===== config.mk =====
export PLATFORM = asap7
export DESIGN_NAME = forward_tracker
export DESIGN_NICKNAME = d
export VERILOG_FILES = /design/src/rtl/forward_tracker_pkg.sv /design/src/rtl/forward_tracker_select.sv /design/src/rtl/forward_tracker.sv
export SDC_FILE = /design/constraint.sdc
export NUM_CORES = 1
export LEC_CHECK = 0
export BUFFER_PORTS_ARGS = -buffer_cell BUFx2_ASAP7_75t_R
export CAP_MARGIN = 20
export CORE_ASPECT_RATIO = 0.7
export CORE_MARGIN = 1
export CORE_UTILIZATION = 59
export CORNER = BC
export DETAILED_ROUTE_END_ITERATION = 10
export HOLD_SLACK_MARGIN = 3.0
export PLACE_DENSITY = 0.81
export SLEW_MARGIN = 20
export SYNTH_ARGS = -nofsm -noshare
export SYNTH_HDL_FRONTEND = slang
export SYNTH_HIERARCHICAL = 1
export SYNTH_MINIMUM_KEEP_SIZE = 0
export SYNTH_SLANG_ARGS = --single-unit

===== constraint.sdc =====
# times in ps, capacitances in fF
create_clock -name clk -period 570 [get_ports clk]
set_clock_uncertainty 10 [all_clocks]
set_input_delay 114 -clock clk [delete_from_list [all_inputs] [get_ports clk]]
set_output_delay 114 -clock clk [all_outputs]
set_load 1 [all_outputs]

===== src/rtl/forward_tracker_pkg.sv =====
// Shared definitions for the forwarding tracker.
//   FWD_*          : select codes for the decode forwarding mux
//   entry_t        : one tracked pipeline stage (valid, destination, latency)
//   norm_lat       : maps an out-of-range latency (0 or 7) onto 1 (E)
package forward_tracker_pkg;

    localparam int NUM_SRC = 6;

    localparam logic [2:0] FWD_RF = 3'd0;
    localparam logic [2:0] FWD_E  = 3'd1;
    localparam logic [2:0] FWD_M  = 3'd2;
    localparam logic [2:0] FWD_M2 = 3'd3;
    localparam logic [2:0] FWD_M3 = 3'd4;
    localparam logic [2:0] FWD_M4 = 3'd5;
    localparam logic [2:0] FWD_M5 = 3'd6;

    typedef struct packed {
        logic       valid;
        logic [5:0] rd;
        logic [2:0] lat;
    } entry_t;

    function automatic logic [2:0] norm_lat(input logic [2:0] lat);
        return ((lat == 3'd0) || (lat == 3'd7)) ? 3'd1 : lat;
    endfunction

endpackage


===== src/rtl/forward_tracker_select.sv =====
// Per-source priority match over the tracked stages.
//   entries   : in  stage entries, index 0 = E (youngest) .. DEPTH-1 = M5
//   src       : in  source register being read in decode
//   code      : out forwarding select (stage number of youngest match, 0 = RF)
//   not_ready : out youngest match has not yet produced its result
module forward_select
    import forward_tracker_pkg::*;
#(
    parameter int DEPTH = 6
) (
    input  entry_t [DEPTH-1:0] entries,
    input  logic   [5:0]       src,
    output logic   [2:0]       code,
    output logic               not_ready
);

    // Walk oldest to youngest so the youngest match is the one left standing;
    // an older ready copy can never hide a younger pending one.
    always_comb begin
        code      = FWD_RF;
        not_ready = 1'b0;
        for (int k = DEPTH - 1; k >= 0; k--) begin
            if ((src != 6'd0) && entries[k].valid && (entries[k].rd == src)) begin
                code      = 3'(k + 1);
                not_ready = (3'(k + 1) < entries[k].lat);
            end
        end
    end

endmodule


===== src/rtl/forward_tracker.sv =====
// Tracks in-flight register writers across stages E..M5 and produces the
// decode forwarding selects plus a RAW-hazard stall.
//   clk, rst                    : clock, asynchronous active-high reset
//   dec_valid/regwrite/rd/lat   : decode instruction and its result latency
//   src0..src5, src_used        : decode source registers and which are consumed
//   flush, freeze               : kill decode instruction / hold every stage
//   forward0..forward5          : forwarding mux selects
//   stall                       : hold fetch/decode and bubble E
module forward_tracker
    import forward_tracker_pkg::*;
#(
    parameter int DEPTH = 6
) (
    input  logic       clk,
    input  logic       rst,
    input  logic       dec_valid,
    input  logic       dec_regwrite,
    input  logic [5:0] dec_rd,
    input  logic [2:0] dec_lat,
    input  logic [5:0] src0,
    input  logic [5:0] src1,
    input  logic [5:0] src2,
    input  logic [5:0] src3,
    input  logic [5:0] src4,
    input  logic [5:0] src5,
    input  logic [5:0] src_used,
    input  logic       flush,
    input  logic       freeze,
    output logic [2:0] forward0,
    output logic [2:0] forward1,
    output logic [2:0] forward2,
    output logic [2:0] forward3,
    output logic [2:0] forward4,
    output logic [2:0] forward5,
    output logic       stall
);

    entry_t [DEPTH-1:0]  entries_q;
    entry_t [DEPTH-1:0]  entries_d;
    entry_t              new_entry;
    logic   [5:0]        src_arr   [NUM_SRC];
    logic   [2:0]        fwd_arr   [NUM_SRC];
    logic   [NUM_SRC-1:0] not_ready;

    assign src_arr[0] = src0;
    assign src_arr[1] = src1;
    assign src_arr[2] = src2;
    assign src_arr[3] = src3;
    assign src_arr[4] = src4;
    assign src_arr[5] = src5;

    for (genvar i = 0; i < NUM_SRC; i++) begin : g_sel
        forward_select #(.DEPTH(DEPTH)) u_sel (
            .entries   (entries_q),
            .src       (src_arr[i]),
            .code      (fwd_arr[i]),
            .not_ready (not_ready[i])
        );
    end

    assign forward0 = fwd_arr[0];
    assign forward1 = fwd_arr[1];
    assign forward2 = fwd_arr[2];
    assign forward3 = fwd_arr[3];
    assign forward4 = fwd_arr[4];
    assign forward5 = fwd_arr[5];

    // Unused sources still get a select but cannot raise a hazard.
    assign stall = dec_valid & |(src_used & not_ready);

    always_comb begin
        new_entry.valid = dec_valid & dec_regwrite & ~stall & ~flush & (dec_rd != 6'd0);
        new_entry.rd    = dec_rd;
        new_entry.lat   = norm_lat(dec_lat);

        entries_d = entries_q;
        if (!freeze) begin
            for (int k = DEPTH - 1; k > 0; k--) begin
                entries_d[k] = entries_q[k-1];
            end
            entries_d[0] = new_entry;
        end
    end

    always_ff @(posedge clk or posedge rst) begin
        if (rst) begin
            entries_q <= '0;
        end else begin
            entries_q <= entries_d;
        end
    end

endmodule


Word level (Yosys, flattened, before mapping)
Cells that the tools add are included.
Operators by class
  multiplexer cells: 73
  reduce and logical (&&, ||, !) cells: 82
  bitwise operators: 8
  equality and inequality tests: 37
  $lt $le $gt $ge: 6
Operators by type and width (number)
  6-bit == test: 36
  3-bit 2-to-1 mux: 37
  1-bit logical AND: 72
  6-bit nonzero test: 7
  1-bit 2-to-1 mux: 36
  3-bit < comparator (first input constant): 3
  6-bit AND: 1
  2-bit by 3-bit < comparator with 1-bit output (first input constant): 2
  6-bit OR reduction: 1
  1-bit AND: 5
  3-bit == test (second input constant): 1
  3-bit logical NOT: 1
  1-bit by 3-bit < comparator with 1-bit output (first input constant): 1
  1-bit inverter: 2
  1-bit logical OR: 1
Word-level totals
  logic and storage cells: 224
  input bits: 57
  register bits: 60

Logic depth before layout (Yosys ltp)
Gate-level depths: netlist of run 1.
  depth after elaboration: 16
  depth in mapped cells: 10

Modules after synthesis
Netlist of run 1, hierarchy kept.
By module, submodules not included
  forward_select: area an instance 11.970 µm², cells each 91, seq. area each 0.000 µm², times used 6
  forward_tracker: area an instance 39.206 µm², cells each 267, seq. area each 22.745 µm², times used 1

Least setup slack after synthesis of run 1
Ideal clock, no wire load.
  path kind: input-to-output
  start point: in src2[4]
  end point: out stall
  path buffers: 1
  stages: 10
  required time: 446.0 ps
  slack: 152.7 ps
  data arrival time: 293.3 ps
  cell sequence: BUFx6f > XOR2x1 > OR4x1 > OR3x2 > AND5x1 > AO211x2 > AO21x2 > AOI22x1 > AND3x1 > NOR2x1
Between the ends
  cells in the longest elaborated chain, start to end: 12
RTL lines
  from (decl): line forward_tracker.sv:22  | input logic [5:0] src2,
  6-bit nonzero test: line forward_tracker_select.sv:23  | if ((src != 6'd0) && entries[k].valid && (entries[k].rd == src)) begin
  1-bit logical AND (2 in series): line forward_tracker_select.sv:23
  1-bit 2-to-1 mux (5 in series): line forward_tracker_select.sv:23
  1-bit 2-to-1 mux *: line forward_tracker_select.sv:23
  named net not_ready[2]: line forward_tracker.sv:43  | logic [NUM_SRC-1:0] not_ready;
  6-bit AND *: line forward_tracker.sv:69  | assign stall = dec_valid & |(src_used & not_ready);
  6-bit OR reduction *: line forward_tracker.sv:69
  1-bit AND *: line forward_tracker.sv:69
  to (decl): line forward_tracker.sv:35  | output logic stall
The timed path passes the listed nets; every way through them passes the cells marked *.

Worst setup path in the final report of run 1
  start point: reg entries_q[37] (netlist bit)
  end point: out stall
Between the ends
  cells in the longest elaborated chain, start to end: 9
RTL lines
  from (decl): line forward_tracker.sv:38  | entry_t [DEPTH-1:0] entries_q;
  from (signal assigned): line forward_tracker.sv:89  | entries_q <= entries_d;
  6-bit == test: line forward_tracker_select.sv:23
  1-bit logical AND: line forward_tracker_select.sv:23
  1-bit 2-to-1 mux (4 in series): line forward_tracker_select.sv:23
  named net not_ready[4]: line forward_tracker.sv:43
  6-bit AND: line forward_tracker.sv:69
  6-bit OR reduction: line forward_tracker.sv:69
  1-bit AND: line forward_tracker.sv:69
The timed path passes the listed nets, and every way through them passes these cells.

==> flow_summary.json, run 1 <==
{
  "gp_congestion": 0.642,
  "synth-async-reset-ratio_pct": 100,
  "design.die.area_um2": 248,
  "core.rowCount": 42,
  "dp_cells": 985,
  "regMostFlops": "entries_q",
  "finalHoldViolations": 0,
  "clk_path_buf_depth": 2,
  "worst_slack_setup_final_ps": 95.8,
  "area_inside_the_core_boundary_um2": 186,
  "synth-warning-count": 38,
  "wl_um": 2740,
  "finalMaxSlewViolations": 0,
  "setup_violations": 0,
  "drt_pass1_iterations": 5,
  "ff2ff_path_depth": 10,
  "syn_area_um2": 111,
  "crit_type": "reg2out",
  "run_status": "finished, final reports clean",
  "postCtsHoldBufs": 0,
  "fin_util_pct": 62.9,
  "crit_fanout": 7,
  "hp-start": "entries_q[0]$_DFFE_PP0N_",
  "num_antenna_cells": 0,
  "timing.critical_path.to_type": "output pin",
  "floorplan.initialDensity_pct": 59.8,
  "worst-path-buf-inv": 2,
  "synth_top_area_share_pct": 21.7,
  "max_freq_ghz": 2.11,
  "global_route.usage.total_pct": 13.2,
  "timing.hold.worst_endpoint": "entries_q[0]$_DFFE_PP0N_",
  "cts_tree": "done",
  "min_period_over_period_pct": 83.2,
  "route.vias.total": 7930,
  "cts.reportedPaths.clkPinSlew_ps": 15,
  "clock_power_share_pct": 17.4,
  "layout-drive-gt1-share_pct": 47.5,
  "power_switching_mw": 0.259,
  "die_w_um": 18.4,
  "lkg_pwr_nw": 80.6,
  "reg_top3": "entries_q (60)",
  "max-cap-violations": 0,
  "cts_max_level": 3,
  "ioPinCount": 76,
  "chipHeight_um": 13.5,
  "p_sw_share_pct": 37.1,
  "syn-mean-instance-area_um2": 0.137,
  "timing.hold.worst.class": "reg2reg",
  "cts_resized": 0,
  "reg2reg_from": "entries_q[37]$_DFFE_PP0N_",
  "detail_route.wl_per_cell_um": 2.74,
  "r2r_end": "entries_q[9]$_DFFE_PP0N_",
  "final_nets": 969,
  "crit_path_start_kind": "flop",
  "port-buffer-count": 75,
  "fin_setup_tns_ps": 0,
  "worst-slew-pin-transition_ps": 232,
  "clock-sinks": 60,
  "combinationalPowerShare_pct": 57.1,
  "synth.top_cells.by_count": "150 x XNOR2x2_ASAP7_75t_R, 84 x INVx1_ASAP7_75t_R, 68 x NAND2x1_ASAP7_75t_R",
  "first_pass_grt_wire_length_um": 3960,
  "ant_nets": 0,
  "worst_ep_arrival_time_ps": 350,
  "detail_route.wirelength.m2_um": 1010,
  "p_int_mw": 0.439,
  "synthMostInstantiatedCell": "XNOR2x2_ASAP7_75t_R",
  "detailed_place_hpwl_um": 2010,
  "via_count_of_the_first_global_routing_pass": 6836,
  "cp_cell_sequence": "INVx1 > XOR2x1 > OR4x1 > OR3x2 > AND5x1 > AO211x2 > AO21x2 > AOI22x1 > AND3x1 > NOR2x1 > BUFx2",
  "worst_hold_path.num_cells": 1,
  "slowest_delay_ps": 45,
  "ys_top_cells_by_area": "XNOR2x2_ASAP7_75t_R 22%, DFFASRHQNx1_ASAP7_75t_R 20%, BUFx6f_ASAP7_75t_R 5.4%, NAND2x1_ASAP7_75t_R 5.4%, XNOR2x1_ASAP7_75t_R 4.7%",
  "synth.largest_area_cell": "XNOR2x2_ASAP7_75t_R",
  "seq_area_frac_synth_pct": 20.5,
  "post_synth_inst_count": 813,
  "seq_power_share_pct": 25.5,
  "flow.area_growth_from_synthesis_pct": 5.20,
  "crit_path_start": "entries_q[37]$_DFFE_PP0N_",
  "drt_iter0_drcs": 221,
  "pin_count_of_the_biggest_net_entering_global_routing": 61,
  "vias_per_cell": 7.93,
  "cts_buffers": 9,
  "power-per-cell-area_mw_per_mm2": 5970,
  "timing.critical_path.max_delay_family": "simple AND/OR/NAND/NOR gates",
  "dp_worst_setup_slack_ps": 111,
  "timing.max_slew.rel_slack_pct": 27.6,
  "ff2ff_setup_slack_ps": 243,
  "critical_path_required_ps": 446,
  "worst_hold_slack_ps": 29.2,
  "clock-root-buffer": "BUFx4_ASAP7_75t_R",
  "largest_reg_flops": 60,
  "drc_errors": 0,
  "grt.overflow.total": 0,
  "m4WireLength_um": 448,
  "wl_m3_um": 1220,
  "final_cell_count_no_fill": 1000,
  "finalWorstPathRequiredPeriod_ps": 474,
  "synthFlopType": "DFFASRHQNx1_ASAP7_75t_R",
  "count_of_unique_library_cells_instantiated_by_yosys": 36,
  "clock_latency_ps": 45,
  "synth-seq-cells": 60,
  "max-vdd-ir-drop_mv": 2.53,
  "rsz0062_at_grt": "no",
  "slowest_stage": "DFFASRHQNx1_ASAP7_75t_R",
  "postCtsSetupRepairBufs": 0
}
[area by class of cell]
class                      count  area, um^2
inverter                      85        3.75
clock buffer                  14        1.55
fill                         992        68.7
multi-input combinational    619        78.0
sequential                    60        22.7
clock inverter                 1      0.0729
tap                           84        2.45
tie                           60        2.62
timing repair buffer          77        5.64
[per-layer routing]
layer / up-vias / GRT usage [%] / part of all wire [%]
M2: 4383 / 33.3 / 37
M6: 0 / 0 / 0
M1: 2776 / - / -
M5: 0 / 1.80 / 2.2
M3: 698 / 24.3 / 44
M4: 73 / 5.36 / 16
M7: - / 0 / 0
[worst max-delay path by stage]
stage	to	cells after the start
2_1_floorplan	stall	10
3_3_place_gp	stall	11
3_5_place_dp	stall	11
4_1_cts	stall	11
5_1_grt	stall	11
6_report	stall	11
[power groups by stage]
stage          Clock, mW  Sequential (mW)  Combinational, mW
3_5_place_dp           0            0.182              0.392
2_1_floorplan          0            0.180              0.350
4_1_cts            0.121            0.178              0.393
5_1_grt            0.126            0.179              0.408
6_report           0.121            0.178              0.398
3_3_place_gp           0            0.181              0.389
[cell usage in the layout, fill, tap and decap left out]
| cell | synthesis | layout |
|---|---|---|
| BUFx4_ASAP7_75t_R | 0 | 9 |
| OR2x6_ASAP7_75t_R | 6 | 6 |
| AO211x2_ASAP7_75t_R | 6 | 6 |
| INVx1_ASAP7_75t_R | 84 | 83 |
| BUFx2_ASAP7_75t_R | 6 | 78 |
| OR3x1_ASAP7_75t_R | 13 | 13 |
| NAND3x1_ASAP7_75t_R | 6 | 6 |
| AND5x1_ASAP7_75t_R | 12 | 12 |
| AND4x1_ASAP7_75t_R | 19 | 19 |
| XOR2x1_ASAP7_75t_R | 6 | 6 |
| OAI21x1_ASAP7_75t_R | 12 | 12 |
| AO21x2_ASAP7_75t_R | 6 | 6 |
| NOR2x1_ASAP7_75t_R | 13 | 13 |
| AND3x2_ASAP7_75t_R | 6 | 6 |
| BUFx8_ASAP7_75t_R | 0 | 1 |
| DFFASRHQNx1_ASAP7_75t_R | 60 | 60 |
| TIEHIx1_ASAP7_75t_R | 1 | 60 |
| INVx3_ASAP7_75t_R | 0 | 1 |
| OA21x2_ASAP7_75t_R | 50 | 50 |
| OR4x1_ASAP7_75t_R | 19 | 19 |
| AOI22x1_ASAP7_75t_R | 3 | 3 |
| AND3x1_ASAP7_75t_R | 49 | 49 |
| BUFx12_ASAP7_75t_R | 0 | 1 |
| AO21x1_ASAP7_75t_R | 26 | 26 |
| OR3x2_ASAP7_75t_R | 6 | 6 |
| NAND2x1_ASAP7_75t_R | 68 | 68 |
| NAND3x2_ASAP7_75t_R | 6 | 6 |
| XOR2x2_ASAP7_75t_R | 30 | 30 |
| XNOR2x1_ASAP7_75t_R | 30 | 30 |
| AND5x2_ASAP7_75t_R | 6 | 6 |
| AOI21x1_ASAP7_75t_R | 1 | 1 |
| AO32x1_ASAP7_75t_R | 1 | 1 |
| OA211x2_ASAP7_75t_R | 21 | 21 |
| AND2x2_ASAP7_75t_R | 24 | 24 |
| AND4x2_ASAP7_75t_R | 6 | 6 |
| XNOR2x2_ASAP7_75t_R | 150 | 150 |
| INVx2_ASAP7_75t_R | 1 | 2 |
| OR2x2_ASAP7_75t_R | 18 | 18 |
| BUFx3_ASAP7_75t_R | 0 | 2 |
[stage by stage]
step / power, mW / area, um^2
2_1_floorplan: 0.530 / 114
3_3_place_gp: 0.570 / 115
3_5_place_dp: 0.574 / 115
4_1_cts: 0.692 / 117
5_1_grt: 0.713 / 117
6_report: 0.698 / 117
[logic make-up after synthesis]
family | count (synthesis) | share of synthesized area, %
other cells | 1 | 0.0394
flops | 60 | 20.5
simple gates | 277 | 26.0
compound gates | 126 | 12.5
buf+inv | 133 | 9.24
xor+xnor | 216 | 31.7
Note: power is estimated with default switching activity, not from simulation.
==> inputs of run 2 (changes only) <==
Settings changed: CORE_UTILIZATION 59 to 56, PLACE_DENSITY 0.81 to 0.8.
Clock period 570 ps to 400 ps, I/O delays scaled along.
==> run 2 against run 1 <==
Against the previous run:
- the run now ends with negative setup slack unresolved
- die area is 4.7% higher
- cell count is 4.2% higher
- setup slack worse by 100 ps
- sequential cell count stayed put
- register-to-register slack worse by 130 ps
- critical endpoint unchanged
- clock power is 36% higher
- largest power group unchanged
==> flow_summary.json, run 2 (synthesis results as in run 1) <==
{
  "run_status": "finished, violations left",
  "failed_checks": "negative setup slack",
  "seq_power_share_pct": 25.0,
  "port-buffer-count": 75,
  "detailed_place_hpwl_um": 2060,
  "p_sw_share_pct": 38.9,
  "setup_violations": 1,
  "route.vias.total": 8083,
  "max-cap-violations": 0,
  "crit_path_start_kind": "flop",
  "timing.hold.worst.class": "reg2reg",
  "clk_path_buf_depth": 2,
  "rsz0062_at_grt": "yes",
  "drt_iter0_drcs": 265,
  "min_period_over_period_pct": 101,
  "chipHeight_um": 13.8,
  "detail_route.wl_per_cell_um": 2.73,
  "worst-slew-pin-transition_ps": 213,
  "first_pass_grt_wire_length_um": 4100,
  "power.total_mw": 1.02,
  "design.die.area_um2": 259,
  "clock-sinks": 60,
  "ant_nets": 0,
  "m4WireLength_um": 465,
  "flow.area_growth_from_synthesis_pct": 9.55,
  "crit_type": "reg2out",
  "reg_top3": "entries_q (60)",
  "fillCellCount": 1008,
  "timing.critical_path.to_type": "output pin",
  "largest_reg_flops": 60,
  "drc_errors": 0,
  "wl_m3_um": 1300,
  "p_int_mw": 0.622,
  "crit_fanout": 7,
  "worst_ep_arrival_time_ps": 315,
  "final_cell_mix": "150 x XNOR2x2_ASAP7_75t_R, 74 x BUFx2_ASAP7_75t_R, 68 x NAND2x1_ASAP7_75t_R",
  "critical_path_required_ps": 310,
  "clock-root-buffer": "BUFx4_ASAP7_75t_R",
  "max-vdd-ir-drop_mv": 3.16,
  "gp_congestion": 0.638,
  "clock_latency_ps": 48,
  "grt.overflow.total": 0,
  "cts_buffers": 9,
  "drt_pass1_iterations": 4,
  "clock_power_share_pct": 16.1,
  "power_switching_mw": 0.396,
  "ioPinCount": 76,
  "global_route.usage.total_pct": 13.1,
  "worst_slack_setup_final_ps": -4.68,
  "num_antenna_cells": 0,
  "final_common_cell": "XNOR2x2_ASAP7_75t_R",
  "finalHoldViolations": 0,
  "via_count_of_the_first_global_routing_pass": 7006,
  "die_w_um": 18.8,
  "core.rowCount": 43,
  "fin_util_pct": 62.4,
  "combinationalPowerShare_pct": 58.9,
  "cts_max_level": 3,
  "finalMaxSlewViolations": 0,
  "timing.max_slew.rel_slack_pct": 33.5,
  "vias_per_cell": 7.76,
  "final_nets": 1008,
  "cts_tree": "done",
  "layout-drive-gt1-share_pct": 51.9,
  "regMostFlops": "entries_q",
  "power-per-cell-area_mw_per_mm2": 8370,
  "cts.reportedPaths.clkPinSlew_ps": 20,
  "postCtsHoldBufs": 0,
  "area_inside_the_core_boundary_um2": 195,
  "detail_route.wirelength.m2_um": 1010,
  "pin_count_of_the_biggest_net_entering_global_routing": 61,
  "wl_um": 2840,
  "floorplan.initialDensity_pct": 56.9,
  "lkg_pwr_nw": 85.7,
  "max_freq_ghz": 2.47,
  "finalWorstPathRequiredPeriod_ps": 405
}
## run 2: changes by cell type in the layout (fill, tap and decap cells not counted), moves of 4 or more
| cell | previous run | this run |
|---|---|---|
| INVx1_ASAP7_75t_R | 83 | 63 |
| BUFx6f_ASAP7_75t_R | 0 | 13 |
| BUFx2_ASAP7_75t_R | 78 | 74 |
| BUFx3_ASAP7_75t_R | 2 | 29 |
| INVx2_ASAP7_75t_R | 2 | 18 |
| INVx3_ASAP7_75t_R | 1 | 7 |
## run 2: worst paths after layout
path	cells after the start	startpoint	to	slack [ps]
min in group asynchronous	2	rst	entries_q[40]$_DFFE_PP0N_	60
max in group asynchronous	2	rst	entries_q[37]$_DFFE_PP0N_	269
max	12	entries_q[34]$_DFFE_PP0N_	stall	-5
min	1	entries_q[0]$_DFFE_PP0N_	entries_q[0]$_DFFE_PP0N_	29
max reg2reg	11	entries_q[34]$_DFFE_PP0N_	entries_q[9]$_DFFE_PP0N_	111
min reg2reg	1	entries_q[0]$_DFFE_PP0N_	entries_q[0]$_DFFE_PP0N_	29
## run 2: what timing repair did
action,4_1_cts,5_1_grt
endpoints found under the setup margin,1,1
resized for setup,41,2
pin swaps,18,1
setup buffers,23,1
## run 2: stage by stage
stage	hold slack [ps]	area, um^2	worst slack (ps)	std cells	TNS, ps
6_report	28.9	122	-4.68	1042	-4.68
2_1_floorplan	27.4	114	50.7	872	0
3_5_place_dp	28.9	117	8.95	1002	0
4_1_cts	29.0	122	-0.479	1041	-0.479
5_1_grt	30.3	122	-12.8	1042	-12.8
3_3_place_gp	28.6	117	10.7	1002	0
## run 2: power groups by stage
stage                     logic [mW]  clock network (mW)  registers (mW)
final                          0.599               0.164           0.255
after global routing           0.614               0.172           0.257
after global placement         0.566                   0           0.258
after detailed placement       0.569                   0           0.259
after floorplan                0.498                   0           0.257
after CTS                      0.591               0.163           0.255
## run 2: per-layer routing
layer  part of all wire, %  global-route usage (%)
M2                      35                    31.8
M3                      46                    24.6
M4                      16                    5.28
M5                     2.4                    2.20
M6                       0                       0
M7                       0                       0
## run 2: critical path: stages, from the launching register on
cell	delay [ps]
DFFASRHQNx1_ASAP7_75t_R	45
INVx1_ASAP7_75t_R	11
BUFx6f_ASAP7_75t_R	16
XOR2x2_ASAP7_75t_R	22
OR4x1_ASAP7_75t_R	27
OR3x2_ASAP7_75t_R	28
AND5x1_ASAP7_75t_R	19
AO211x2_ASAP7_75t_R	16
AO21x2_ASAP7_75t_R	18
AOI22x1_ASAP7_75t_R	11
AND3x4_ASAP7_75t_R	22
NOR2x1_ASAP7_75t_R	8
BUFx3_ASAP7_75t_R	13
## run 2: layout make-up
type                            instances  area, um^2  share of cell area [%]
Tie cell                               60        2.62                    2.16
Sequential cell                        60        22.7                    18.7
Tap cell                               86        2.51                    2.06
Multi-Input combinational cell        619        78.1                    64.2
Timing Repair Buffer                  116        9.83                    8.08
Inverter                               85        4.10                    3.37
Clock buffer                            9       0.919                   0.755
Clock inverter                          7       0.816                   0.671
==> inputs of run 3 (changes only) <==
Settings changed: GPL_TIMING_DRIVEN set to 0, HOLD_SLACK_MARGIN 3.0 to 2.0.
==> run 3 against run 2 <==
Against the previous run:
- the flow still finishes with violations (negative setup slack)
- non-clock buffer count down 22
- highest routed layer is now M6
- total power up 0.50%
- via count up 0.66%
- global-route usage up 0.088 points
- worst hold slack better by 0.63 ps
- sequential power about the same
- die area unchanged
- count of clock-buffer cells in the layout up 1
==> flow_summary.json, run 3 (synthesis results as in run 1) <==
{
  "final_nets": 986,
  "ff2ff_path_depth": 10,
  "pin_count_of_the_biggest_net_entering_global_routing": 32,
  "cts_buffers": 9,
  "clock-root-buffer": "BUFx4_ASAP7_75t_R",
  "dp_worst_setup_slack_ps": 11.6,
  "final_cell_count_no_fill": 1020,
  "chipHeight_um": 13.8,
  "global_routing_usage_on_m2_pct": 33.0,
  "timing.critical_path.to_type": "output pin",
  "largest_reg_flops": 60,
  "m4WireLength_um": 490,
  "global_route.peak_usage_layer": "M2",
  "m3_track_usage_gr_pct": 24.5,
  "layout.area.seq_um2": 22.7,
  "global_route.usage.total_pct": 13.2,
  "clk_path_buf_depth": 2,
  "floorplan.initialDensity_pct": 56.9,
  "detail_route.wirelength.m2_um": 1030,
  "area_inside_the_core_boundary_um2": 195,
  "drt_pass1_iterations": 4,
  "power_switching_mw": 0.393,
  "finalMaxSlewViolations": 0,
  "via_count_of_the_first_global_routing_pass": 6897,
  "design.die.area_um2": 259,
  "timing.hold.worst_endpoint": "entries_q[0]$_DFFE_PP0N_",
  "rsz0062_at_grt": "yes",
  "multi_input_area_um2": 78.1,
  "ff2ff_setup_slack_ps": 107,
  "dp_cells": 998,
  "wl_m3_um": 1290,
  "r2r_end": "entries_q[9]$_DFFE_PP0N_",
  "min_period_over_period_pct": 102,
  "clock_power_share_pct": 17.4,
  "fillCellCount": 1001,
  "postCtsHoldBufs": 0,
  "gp_congestion": 0.617,
  "power-per-cell-area_mw_per_mm2": 8360,
  "worst_hold_path.num_cells": 1,
  "detailed_place_hpwl_um": 2120,
  "ioPinCount": 76,
  "cts_tree": "done",
  "m4_usage_pct": 5.38,
  "ant_nets": 0,
  "run_status": "finished, violations left",
  "crit_fanout": 7,
  "reg_top3": "entries_q (60)",
  "flow.area_growth_from_synthesis_pct": 10.2,
  "final_common_cell": "XNOR2x2_ASAP7_75t_R",
  "p_int_mw": 0.630,
  "critical_path_required_ps": 310,
  "hp-start": "entries_q[0]$_DFFE_PP0N_",
  "failed_checks": "negative setup slack",
  "regMostFlops": "entries_q",
  "worst_hold_slack_ps": 29.6,
  "crit_type": "reg2out",
  "finalHoldViolations": 0,
  "max-cap-violations": 0,
  "max_freq_ghz": 2.44,
  "clock_latency_ps": 47,
  "first_pass_grt_wire_length_um": 4120,
  "core.rowCount": 43,
  "layout-drive-gt1-share_pct": 51.1,
  "final_cell_mix": "150 x XNOR2x2_ASAP7_75t_R, 68 x NAND2x1_ASAP7_75t_R, 60 x INVx1_ASAP7_75t_R, 60 x DFFASRHQNx1_ASAP7_75t_R, 60 x TIEHIx1_ASAP7_75t_R",
  "worst-slew-pin-transition_ps": 108,
  "route.vias.total": 8136,
  "combinationalPowerShare_pct": 57.5,
  "finalWorstPathRequiredPeriod_ps": 410,
  "grt.overflow.total": 0,
  "wl_um": 2860,
  "drt_iter0_drcs": 256,
  "p_sw_share_pct": 38.4,
  "die_w_um": 18.8,
  "port-buffer-count": 39,
  "seq_power_share_pct": 25.1,
  "timing.max_slew.rel_slack_pct": 66.3,
  "timing.hold.worst.class": "reg2reg",
  "worst_ep_arrival_time_ps": 320,
  "cts.reportedPaths.clkPinSlew_ps": 17,
  "worst_slack_setup_final_ps": -9.93,
  "crit_path_start_kind": "flop",
  "reg2reg_from": "entries_q[26]$_DFFE_PP0N_",
  "max-vdd-ir-drop_mv": 2.86,
  "drc_errors": 0,
  "setup_violations": 1,
  "cts_max_level": 3,
  "vias_per_cell": 7.98,
  "lkg_pwr_nw": 86.4,
  "detail_route.wl_per_cell_um": 2.80,
  "clock-sinks": 60,
  "num_antenna_cells": 0
}
-- run 3: changes by cell type in the layout (fill, tap and decap cells not counted) --
cell                 previous run  this run
INVx2_ASAP7_75t_R              18        14
BUFx16f_ASAP7_75t_R             0         1
BUFx4f_ASAP7_75t_R              0         1
BUFx6f_ASAP7_75t_R             13        41
INVx1_ASAP7_75t_R              63        60
BUFx2_ASAP7_75t_R              74        44
BUFx3_ASAP7_75t_R              29         7
BUFx12_ASAP7_75t_R              0         1
INVx3_ASAP7_75t_R               7        13
-- run 3: what timing repair did --
action | in CTS | in global routing
pin swaps | 7 | 2
setup buffers | 1 | 5
setup endpoints to repair | 1 | 1
resized for setup | 33 | 4
-- run 3: stage by stage --
stage               util [%]  TNS (ps)  cell area (um^2)  power [mW]
global placement        61.0         0               119       0.826
CTS                     62.5     -7.13               122        1.01
detailed placement      61.2         0               119       0.833
floorplan                  -         0               114       0.755
global route            62.7     -15.2               122        1.04
finish                  62.7     -9.93               122        1.02
-- run 3: power by group through the flow --
stage / Clock, mW / Sequential (mW) / Combinational [mW]
floorplan: 0 / 0.257 / 0.498
global placement: 0 / 0.259 / 0.568
detailed placement: 0 / 0.258 / 0.575
CTS: 0.178 / 0.257 / 0.576
global route: 0.183 / 0.258 / 0.601
finish: 0.178 / 0.257 / 0.588
-- run 3: worst max path at each step --
stage / from / end / slack (ps) / cells after the start
after global routing: entries_q[26]$_DFFE_PP0N_ / stall / -15 / 11
after floorplan: src2[4] / stall / 51 / 10
after CTS: entries_q[34]$_DFFE_PP0N_ / stall / -7 / 11
after detailed placement: entries_q[37]$_DFFE_PP0N_ / stall / 12 / 11
after global placement: entries_q[37]$_DFFE_PP0N_ / stall / 12 / 11
final: entries_q[26]$_DFFE_PP0N_ / stall / -10 / 11
-- run 3: area by class of cell --
type,instances,share of cell area [%]
timing repair buffer,46,3.03
buffer,48,5.34
inverter,85,3.47
clock buffer,10,0.941
sequential,60,18.6
tie,60,2.15
tap,86,2.05
multi-input combinational,619,63.8
clock inverter,6,0.608
-- run 3: worst max-delay path, cell delays in order, from the launching register on --
cell                     delay [ps]
DFFASRHQNx1_ASAP7_75t_R          46
INVx1_ASAP7_75t_R                40
XNOR2x2_ASAP7_75t_R              34
AND2x2_ASAP7_75t_R               15
AND3x1_ASAP7_75t_R               24
INVx1_ASAP7_75t_R                 8
OA211x2_ASAP7_75t_R              22
AO21x2_ASAP7_75t_R               20
AOI22x1_ASAP7_75t_R              12
AND3x4_ASAP7_75t_R               23
NOR2x1_ASAP7_75t_R                8
BUFx3_ASAP7_75t_R                13
-- run 3: routing by layer --
| metal | vias up | part of all wire (%) |
|---|---|---|
| M1 | 2811 | - |
| M2 | 4441 | 36 |
| M3 | 817 | 45 |
| M4 | 63 | 17 |
| M5 | 4 | 1.6 |
| M6 | 0 | 0.21 |
| M7 | - | 0 |
